## src/rtl/flags_bank_reg.sv

```systemverilog
// ============================================================================
//  Module      : flags_bank_reg
//  Description : Multi-bank over/underflow flag register for the matmul result
//                path: sticky/overwrite update, write-1-to-clear, registered
//                read with popcount and per-bank any-flag summary.
//  Revision    : 1.0
// ============================================================================
`default_nettype none

module flags_bank_reg #(
    parameter int DATA_WIDTH = 32,
    parameter int BUS_WIDTH  = 64,
    parameter int MAX_DIM    = BUS_WIDTH / DATA_WIDTH,
    parameter int NUM_BANKS  = 4,
    parameter int FW         = MAX_DIM * MAX_DIM,
    parameter int BANK_W     = (NUM_BANKS > 1) ? $clog2(NUM_BANKS) : 1,
    parameter int CW         = $clog2(FW + 1)
) (
    input  logic                 clk_i,
    input  logic                 rst_i,
    input  logic                 wr_en_i,
    input  logic [BANK_W-1:0]    wr_bank_i,
    input  logic [FW-1:0]        wr_data_i,
    input  logic                 sticky_i,
    input  logic                 clr_en_i,
    input  logic [BANK_W-1:0]    clr_bank_i,
    input  logic [FW-1:0]        clr_mask_i,
    input  logic                 rd_en_i,
    input  logic [BANK_W-1:0]    rd_bank_i,
    output logic [FW-1:0]        rd_data_o,
    output logic [CW-1:0]        rd_cnt_o,
    output logic                 rd_valid_o,
    output logic [NUM_BANKS-1:0] any_flag_o,
    output logic                 new_flag_o
);

    logic [FW-1:0]        bank_q [NUM_BANKS];
    logic [FW-1:0]        bank_d [NUM_BANKS];
    logic [NUM_BANKS-1:0] wr_sel;
    logic [NUM_BANKS-1:0] clr_sel;
    logic [FW-1:0]        rd_word;
    logic [CW-1:0]        rd_ones;

    logic [FW-1:0]        rd_data_q,  rd_data_d;
    logic [CW-1:0]        rd_cnt_q,   rd_cnt_d;
    logic                 rd_valid_q, rd_valid_d;
    logic [NUM_BANKS-1:0] any_flag_q, any_flag_d;
    logic                 new_flag_q, new_flag_d;

    // Out-of-range bank indices match no decoder output, so they are ignored.
    always_comb begin
        wr_sel  = '0;
        clr_sel = '0;
        for (int b = 0; b < NUM_BANKS; b++) begin
            wr_sel[b]  = wr_en_i  && (wr_bank_i  == BANK_W'(b));
            clr_sel[b] = clr_en_i && (clr_bank_i == BANK_W'(b));
        end
    end

    // Write wins over a same-cycle clear on every overlapping bit.
    always_comb begin
        new_flag_d = 1'b0;
        any_flag_d = '0;
        for (int b = 0; b < NUM_BANKS; b++) begin
            bank_d[b] = bank_q[b];
            if (sticky_i) begin
                bank_d[b] = (bank_q[b] & ~(clr_sel[b] ? clr_mask_i : '0))
                          | (wr_sel[b] ? wr_data_i : '0);
            end else if (wr_sel[b]) begin
                bank_d[b] = wr_data_i;
            end else if (clr_sel[b]) begin
                bank_d[b] = bank_q[b] & ~clr_mask_i;
            end
            if (wr_sel[b] && |(wr_data_i & ~bank_q[b])) begin
                new_flag_d = 1'b1;
            end
            any_flag_d[b] = |bank_d[b];
        end
    end

    // Read path samples the pre-update contents.
    always_comb begin
        rd_word = '0;
        for (int b = 0; b < NUM_BANKS; b++) begin
            if (rd_bank_i == BANK_W'(b)) begin
                rd_word = bank_q[b];
            end
        end
        rd_ones = '0;
        for (int i = 0; i < FW; i++) begin
            rd_ones = rd_ones + CW'(rd_word[i]);
        end
        rd_valid_d = rd_en_i;
        rd_data_d  = rd_en_i ? rd_word : rd_data_q;
        rd_cnt_d   = rd_en_i ? rd_ones : rd_cnt_q;
    end

    always_ff @(posedge clk_i) begin
        if (rst_i) begin
            for (int b = 0; b < NUM_BANKS; b++) begin
                bank_q[b] <= '0;
            end
            rd_data_q  <= '0;
            rd_cnt_q   <= '0;
            rd_valid_q <= 1'b0;
            any_flag_q <= '0;
            new_flag_q <= 1'b0;
        end else begin
            for (int b = 0; b < NUM_BANKS; b++) begin
                bank_q[b] <= bank_d[b];
            end
            rd_data_q  <= rd_data_d;
            rd_cnt_q   <= rd_cnt_d;
            rd_valid_q <= rd_valid_d;
            any_flag_q <= any_flag_d;
            new_flag_q <= new_flag_d;
        end
    end

    assign rd_data_o  = rd_data_q;
    assign rd_cnt_o   = rd_cnt_q;
    assign rd_valid_o = rd_valid_q;
    assign any_flag_o = any_flag_q;
    assign new_flag_o = new_flag_q;

endmodule

`default_nettype wire
```

## config.mk

```make
export PLATFORM = ihp-sg13g2
export DESIGN_NAME = flags_bank_reg
export DESIGN_NICKNAME = d
export VERILOG_FILES = /design/src/rtl/flags_bank_reg.sv
export SDC_FILE = /design/constraint.sdc
export NUM_CORES = 1
export LEC_CHECK = 0
export BUFFER_PORTS_ARGS = -buffer_cell sg13g2_buf_4
export CORE_MARGIN = 20
export CORE_UTILIZATION = 50
export CTS_BUF_LIST = sg13g2_buf_4 sg13g2_buf_8 sg13g2_buf_16
export CTS_CLUSTER_SIZE = 6
export DETAILED_ROUTE_END_ITERATION = 6
export PLACE_DENSITY = 0.73
export SLEW_MARGIN = 30
export SYNTH_ARGS = -nofsm -noshare
export SYNTH_HDL_FRONTEND = slang
export SYNTH_SLANG_ARGS = --single-unit
export TNS_END_PERCENT = 100
```

## constraint.sdc

```tcl
create_clock -name clk_i -period 1.6 [get_ports clk_i]
set_clock_uncertainty 0.2 [all_clocks]
set_input_delay 0.32 -clock clk_i [delete_from_list [all_inputs] [get_ports clk_i]]
set_output_delay 0.32 -clock clk_i [all_outputs]
set_load 0.02 [all_outputs]
```

==> flow_summary.ini, run 1 <==
[status]
status = finished, final reports clean

[sta]
drv_fanout = 0
tns_ps = 0
fmax_mhz = 813
finalSetupViolations = 0
hold_viol_final = 0
fin_crit_sh_pct = 76.8
worst_pin_slew_ps = 224
maxSlewViolCount = 0
fin_crit_ps = 1230
rsz0062_at_grt = false
timing.slew.headroom_pct = 91.1

[cts]
cts_hold_buf = 0
cts_inserted_buffers = 9
cts_root_buffer = buf_4
postCtsSetupRepairBufs = 0
path_clk_slew_ps = 40
cts.sinks = 29
clockBufferDepth = 2
cts_tree = built
ctsResizeCount = 0
clk_latency_ps = 220
cts-htree-levels = 3

[worst_setup_path]
critPathKind = input port to register
cp-start-kind = input port
endpoint_kind = register
worstPathMaxFanout = 7
cp.required_ps = 1490
worstPathArrival_ps = 1120

[floorplan]
die-area_um2 = 14400
dieWidth_um = 120
die_y_um = 120
io_pins = 33
nWellTaps = 0
initial_utilization_pct = 53.2
num_rows = 20
core_area_um2 = 5990

[synth]
synthCells = 201
synth_warnings = 1
ys_seq_area_share_pct = 44.6
netlist_area_um2 = 3190
synth_seq_cells = 29
synthDistinctLibCells = 29
synth.avg_cell_area_um2 = 15.9

[global_route]
grt_pass1_vias = 1635
antenna_found_initial = 0
grt_pass1_wl_mm = 9.99
grt_max_degree = 9
gr-total-overflow = 0
grt_usage_pct = 6.46

[power]
peakVddDrop_mv = 7.61
p_leak_nw = 150
power_density_nw_per_um2 = 412

[routing]
routed-via-count = 1624
drt_wl_total_mm = 6.37
drt_pass1_iterations = 4
routed_via_density = 5.99
drc = 0
ant_nets = 0
drt_iter0_drc = 90
routedWlPerCell_um = 23.5

[final_layout]
syn2layout_area_growth_pct = 22.7
fin_nets = 290
final_cell_mix = 41 x buf_4, 29 x dfrbpq_1, 29 x tiehi, 23 x nor2_1, 19 x o21ai_1
n_fill_cell = 317
final_common_cell = buf_4
antenna_cells = 0
finalInstanceArea_um2 = 3910
drive_gt1_share_pct = 17.0

[run]
drv_cap = 0

[placed_design]
hpwlAfterDp_mm = 5.12
dpl-instance-area_um2 = 3760
place.gp.congestion = 0.506
port_buffers = 32

[worst_hold_path]
min_path_type = input port to register
-- cell type report --
class | instances | area, um2 | area share [%]
clock inverters | 3 | 16.3 | 0.418
inverters | 14 | 76.2 | 1.95
repair buffers | 39 | 515 | 13.2
tie cells | 29 | 210 | 5.39
flip-flops and latches | 29 | 1420 | 36.4
multi-input cells | 148 | 1540 | 39.4
clock buffers | 9 | 131 | 3.34
-- logic make-up after synthesis --
group	Yosys count	share of synthesized area (%)
DFF	29	44.6
and+or+nand+nor	86	24.3
other	1	0.228
muxes	4	4.78
xor gates and xnor gates	3	1.37
AOI/OAI and AO/OA	55	17.8
buffers and inverters	23	6.89
-- worst paths after layout --
check	from	end	slack (ps)	cells after the start
min	rst_i	rd_cnt_o[2]$_SDFFE_PP0P_	60	2
min reg2reg	rd_cnt_o[1]$_SDFFE_PP0P_	rd_cnt_o[1]$_SDFFE_PP0P_	100	2
max reg2reg	bank_q[1][2]$_SDFF_PP0_	rd_cnt_o[1]$_SDFFE_PP0P_	420	5
max	clr_en_i	any_flag_o[0]$_SDFF_PP0_	370	6
-- synth_stat cells --
| library cell | instances | area, um2 |
|---|---|---|
| dfrbpq_1 | 29 | 1420 |
| nor2_1 | 23 | 167 |
| o21ai_1 | 19 | 172 |
| a21oi_1 | 16 | 145 |
| and2_1 | 14 | 127 |
| inv_1 | 14 | 76.2 |
| a22oi_1 | 11 | 119 |
| a221oi_1 | 9 | 131 |
| nand2b_1 | 9 | 81.6 |
| nor2b_1 | 7 | 63.5 |
| or2_1 | 7 | 63.5 |
| buf_1 | 5 | 36.3 |
| mux4_1 | 4 | 152 |
| nand2_1 | 4 | 29.0 |
| nand3b_1 | 4 | 50.8 |
| nand4_1 | 4 | 43.5 |
| nand3_1 | 3 | 27.2 |
| nor3_1 | 3 | 27.2 |
| xnor2_1 | 3 | 43.5 |
| buf_8 | 2 | 47.2 |
| nor2_2 | 2 | 21.8 |
| nor4_1 | 2 | 21.8 |
| and3_1 | 1 | 12.7 |
| buf_16 | 1 | 45.4 |
| buf_4 | 1 | 14.5 |
| nand2_2 | 1 | 10.9 |
| nand2b_2 | 1 | 14.5 |
| nor2b_2 | 1 | 12.7 |
| tiehi | 1 | 7.26 |
-- power by group --
part	internal, mW	switching [mW]
Combinational	0.0884	0.0998
Sequential	1.02	0.0114
Clock	0.211	0.183
-- flip-flops by register name, summed over array words and instances (netlist names) --
name,cells
new_flag_o,1
rd_valid_o,1
rd_cnt_o,3
bank_q,16
any_flag_o,4
rd_data_o,4
-- per-stage QoR --
stage / power [mW] / hold slack [ps] / setup WS, ps / util [%] / instances
floorplan: 1.15 / 100 / 329 / - / 229
global placement: 1.22 / 89.6 / 156 / 62.8 / 259
CTS: 1.62 / 58.2 / 393 / 65.3 / 271
detailed placement: 1.22 / 96.0 / 154 / 62.8 / 259
global route: 1.67 / 55.0 / 346 / 65.3 / 271
finish: 1.61 / 63.3 / 370 / 65.3 / 271
-- routing by layer --
layer / routed length (um) / part of all wire (%) / GRT usage, %
Metal5: 0 / 0 / 0
Metal4: 245 / 3.8 / 0.0337
Metal2: 3260 / 51 / 16.3
Metal3: 2870 / 45 / 10.3
-- worst max-delay path, stage by stage --
cell,delay (ps)
buf_4,80
nor2b_1,110
nor2b_2,160
a221oi_1,110
nor4_1,210
a21oi_1,120
Note: power is estimated with default switching activity, not from simulation.
==> run 2: changes to the inputs <==
- PLACE_DENSITY: 0.73 -> 0.76
- clock period: 1.6 -> 1.1 ns (I/O delays scaled with it)
==> flow_summary.ini, run 2 (synthesis gave the netlist of run 1 again) <==
[status]
status = complete, but fails checks
violations = negative setup slack

[cts]
cts_root_buffer = buf_4
path_clk_slew_ps = 30
clockBufferDepth = 2
cts-htree-levels = 3
cts_inserted_buffers = 9
cts_tree = built
cts.sinks = 29
clk_latency_ps = 220

[floorplan]
die_y_um = 120
die-area_um2 = 14400
num_rows = 20
initial_utilization_pct = 53.2
io_pins = 33
core_area_um2 = 5990
nWellTaps = 0
dieWidth_um = 120

[run]
drv_cap = 0

[routing]
wl_metal2_mm = 3.75
metal4WireLength_um = 331
routed_via_density = 5.50
routedWlPerCell_um = 21.4
drc = 0
drt_pass1_iterations = 4
route.metal3.wl_mm = 3.01
drt_iter0_drc = 101
drt_wl_total_mm = 7.09
routed-via-count = 1825
ant_nets = 0

[final_layout]
final_cell_mix = 60 x buf_1, 41 x buf_4, 29 x tiehi, 22 x nor2_1, 20 x dfrbpq_1
syn2layout_area_growth_pct = 38.3
drive_gt1_share_pct = 19.0
antenna_cells = 0
fin_nets = 351
top_register = bank_q
largest_register_ffs = 16
final_common_cell = buf_1
instances_no_fill = 332

[global_route]
grt.busiest_layer = Metal2
grt_pass1_vias = 1782
grt_use_metal3_pct = 10.7
grt_usage_pct = 6.95
use_metal2_pct = 17.8
grt_pass1_wl_mm = 10.7
grt_max_degree = 9
metal4_usage_pct = 0.169
antenna_found_initial = 0
gr-total-overflow = 0

[sta]
hold_viol_final = 0
rsz0062_at_grt = true
timing.slew.headroom_pct = 92.6
finalSetupViolations = 2
fmax_mhz = 881
fin_crit_ps = 1130
setup_slack_ps = -34.7
maxSlewViolCount = 0
drv_fanout = 0
worst_pin_slew_ps = 186
fin_crit_sh_pct = 103

[worst_setup_path]
critPathKind = register to register
worstPathMaxFanout = 3
endpoint_kind = register
cp.required_ps = 990
worstPathArrival_ps = 1030
cp-start-kind = register

[placed_design]
dp_cells = 311
port_buffers = 32
dp_slack_ps = -173
hpwlAfterDp_mm = 5.77
place.gp.congestion = 0.545

[worst_hold_path]
min_path_type = input port to register

[power]
peakVddDrop_mv = 5.00
total_power_mw = 2.38
power_density_nw_per_um2 = 541
p_leak_nw = 120
-- run 2: cell types whose count changed in the layout (fill, tap and decap cells not counted), sizes merged --
cell,previous run,this run
buf,48,107
dlygate4sd3,0,2
-- run 2: stage by stage --
stage | instance area [um2] | hold slack (ps) | TNS (ps) | util [%]
global placement | 4140 | 91.9 | -2270 | 69.2
floorplan | 3420 | 100 | -139 | -
global route | 4410 | 21.2 | -220 | 73.6
CTS | 4340 | 21.2 | -4.30 | 72.5
finish | 4410 | 34.3 | -39.7 | 73.6
detailed placement | 4140 | 107 | -2590 | 69.2
-- run 2: path summary, 6_finish.rpt --
path,from,slack (ps),endpoint,cells past startpoint
worst max register to register,bank_q[3][1]$_SDFF_PP0_,-30,rd_cnt_o[0]$_SDFFE_PP0P_,5
worst min-delay path,wr_data_i[0],30,bank_q[3][0]$_SDFF_PP0_,3
worst min register to register,rd_cnt_o[1]$_SDFFE_PP0P_,110,rd_cnt_o[1]$_SDFFE_PP0P_,2
worst max-delay path,bank_q[3][1]$_SDFF_PP0_,-30,rd_cnt_o[0]$_SDFFE_PP0P_,5
-- run 2: power by group --
part	internal [mW]	switching, mW
clock network	0.306	0.256
registers	1.48	0.0138
logic	0.161	0.165
-- run 2: timing repair --
item                                    CTS  global route
pin swaps                                 0             4
hold buffers                              2             0
hold endpoints to repair                  3             0
setup buffers                             2             5
endpoints found under the setup margin    2             4
resized for setup                         2            11
-- run 2: layout make-up --
cell class	count	area (um2)
Sequential cell	29	1440
Inverter	14	76.2
Tie cell	29	210
Multi-Input combinational cell	148	1550
Clock buffer	9	131
Clock inverter	3	16.3
Timing Repair Buffer	100	987
Fill cell	313	1580
-- run 2: metal layers --
metal | share of wire, % | vias up
Metal1 | - | 967
Metal2 | 53 | 789
Metal3 | 43 | 69
Metal4 | 4.7 | 0
Metal5 | 0 | -
-- run 2: critical path, stage by stage (launching register included) --
cell and delay, ps:
dfrbpq_1 200, mux4_1 230, buf_1 90, xnor2_1 100
xnor2_1 100, a21oi_1 80
==> run 3: changes to the inputs <==
- CORE_UTILIZATION: 50 -> 51
- PLACE_DENSITY: 0.76 -> 0.77
==> flow_summary.ini, run 3 (synthesis gave the netlist of run 1 again) <==
[status]
status = complete, but fails checks
violations = negative setup slack

[worst_setup_path]
critPathKind = register to register
cp.required_ps = 990
startpoint = bank_q[1][0]$_SDFF_PP0_
reg2reg_from = bank_q[1][0]$_SDFF_PP0_
cp-start-kind = register
slowest_delay_ps = 260
worstPathArrival_ps = 1010
path_common_cell = xnor2_1
reg2reg_to = rd_cnt_o[0]$_SDFFE_PP0P_
reg2reg_depth = 4
rrSetupSlack_ps = -20
cpMaxStageDelayCell = mux4_1
endpoint_kind = register
crit_end = rd_cnt_o[0]$_SDFFE_PP0P_
worstPathMaxFanout = 5
path_cells = mux4_1, xnor2_1, xnor2_1, a21oi_1

[final_layout]
final_cell_mix = 58 x buf_1, 41 x buf_4, 29 x tiehi, 23 x nor2_1, 23 x dfrbpq_1
fin_nets = 350
drive_gt1_share_pct = 18.4
multi_input_area_um2 = 1550
seq_area_um2 = 1430
n_fill_cell = 305
syn2layout_area_growth_pct = 38.4
antenna_cells = 0
top_register = bank_q
final_common_cell = buf_1
largest_register_ffs = 16
instances_no_fill = 331

[power]
clkPwrFrac_pct = 23.7
switchingPower_uw = 437
power_density_nw_per_um2 = 541
peakVddDrop_mv = 3.94
total_power_mw = 2.39
comb_power_share_pct = 13.7
p_leak_nw = 120
p_int_mw = 1.95
sw_frac_of_total_pct = 18.3
pwr-share-seq_pct = 62.6

[sta]
drv_fanout = 0
setup_slack_ps = -20.4
timing.slew.headroom_pct = 92.7
worst_pin_slew_ps = 184
finalSetupViolations = 2
fmax_mhz = 893
fin_crit_sh_pct = 102
hold_viol_final = 0
maxSlewViolCount = 0
fin_crit_ps = 1120
rsz0062_at_grt = true

[routing]
routedWlPerCell_um = 21.1
routed_via_density = 5.41
drt_pass1_iterations = 4
drt_iter0_drc = 83
ant_nets = 0
drc = 0
routed-via-count = 1792
drt_wl_total_mm = 7.00

[run]
drv_cap = 0

[floorplan]
die-area_um2 = 14200
num_rows = 20
die_y_um = 119
dieWidth_um = 119
nWellTaps = 0
initial_utilization_pct = 53.5
core_area_um2 = 5950
io_pins = 33

[worst_hold_path]
min_path_type = input port to register

[global_route]
gr-total-overflow = 0
antenna_found_initial = 0
grt_max_degree = 9
grt_pass1_vias = 1833
grt_usage_pct = 7.20
grt_pass1_wl_mm = 11.0

[cts]
cts_root_buffer = buf_4
path_clk_slew_ps = 40
cts-htree-levels = 3
cts.sinks = 29
cts_tree = built
clockBufferDepth = 2
clk_latency_ps = 220
cts_inserted_buffers = 9

[placed_design]
hpwlAfterDp_mm = 5.61
port_buffers = 32
place.gp.congestion = 0.493
dp_cells = 314
==> run 3: critical path: cells and delay by family (launching register included) <==
| kind | cells | cell delay [ps] |
|---|---|---|
| xor gates and xnor gates | 2 | 250 |
| DFF | 1 | 190 |
| muxes | 1 | 260 |
| AOI/OAI and AO/OA | 1 | 80 |
==> run 3: through the flow <==
step | instance area, um2 | setup WS [ps] | hold slack [ps] | utilization [%] | setup TNS [ps]
after floorplan | 3420 | -40.9 | 100 | - | -139
after global placement | 4170 | -149 | 89.5 | 70.1 | -1970
after detailed placement | 4170 | -177 | 93.2 | 70.1 | -2300
after CTS | 4360 | -23.2 | 15.7 | 73.3 | -42.1
after global routing | 4410 | -72.8 | 11.9 | 74.1 | -208
final | 4410 | -20.4 | 20.0 | 74.1 | -40.6
==> run 3: timing repair <==
action	CTS	global route
hold endpoints to repair	5	0
endpoints found under the setup margin	3	5
hold buffers	2	0
pin swaps	2	5
setup buffers	1	3
gates resized for setup	2	9
==> run 3: final cells by class <==
cell class	count	area share [%]
inverters	14	1.73
multi-input cells	148	35.1
clock buffers	9	2.96
clock inverters	3	0.370
tie cells	29	4.77
flip-flops and latches	29	32.5
repair buffers	99	22.6
==> run 3: how the worst min path moves through the flow <==
stage | depth (start not counted) | end | startpoint
floorplan | 2 | bank_q[1][0]$_SDFF_PP0_ | bank_q[1][0]$_SDFF_PP0_
global placement | 2 | rd_cnt_o[1]$_SDFFE_PP0P_ | rd_cnt_o[1]$_SDFFE_PP0P_
detailed placement | 2 | rd_cnt_o[1]$_SDFFE_PP0P_ | rd_cnt_o[1]$_SDFFE_PP0P_
CTS | 3 | rd_cnt_o[2]$_SDFFE_PP0P_ | rst_i
global route | 3 | rd_data_o[3]$_SDFFE_PP0P_ | rst_i
finish | 3 | rd_cnt_o[2]$_SDFFE_PP0P_ | rst_i
==> run 3: metal layers <==
| layer | share of wire, % | wire (um) | track usage (%) | vias up |
|---|---|---|---|---|
| Metal5 | 0.26 | 18 | 0 | - |
| Metal4 | 3.3 | 230 | 0 | 2 |
| Metal3 | 42 | 2950 | 10.5 | 41 |
| Metal2 | 54 | 3800 | 19.5 | 781 |
| Metal1 | - | - | - | 968 |
==> run 3: power by group through the flow <==
stage	Sequential (mW)	Combinational, mW	Clock (mW)
2_1_floorplan	1.52	0.163	0
6_report	1.49	0.326	0.566
4_1_cts	1.49	0.319	0.579
3_5_place_dp	1.51	0.312	0
3_3_place_gp	1.51	0.307	0
5_1_grt	1.50	0.355	0.633
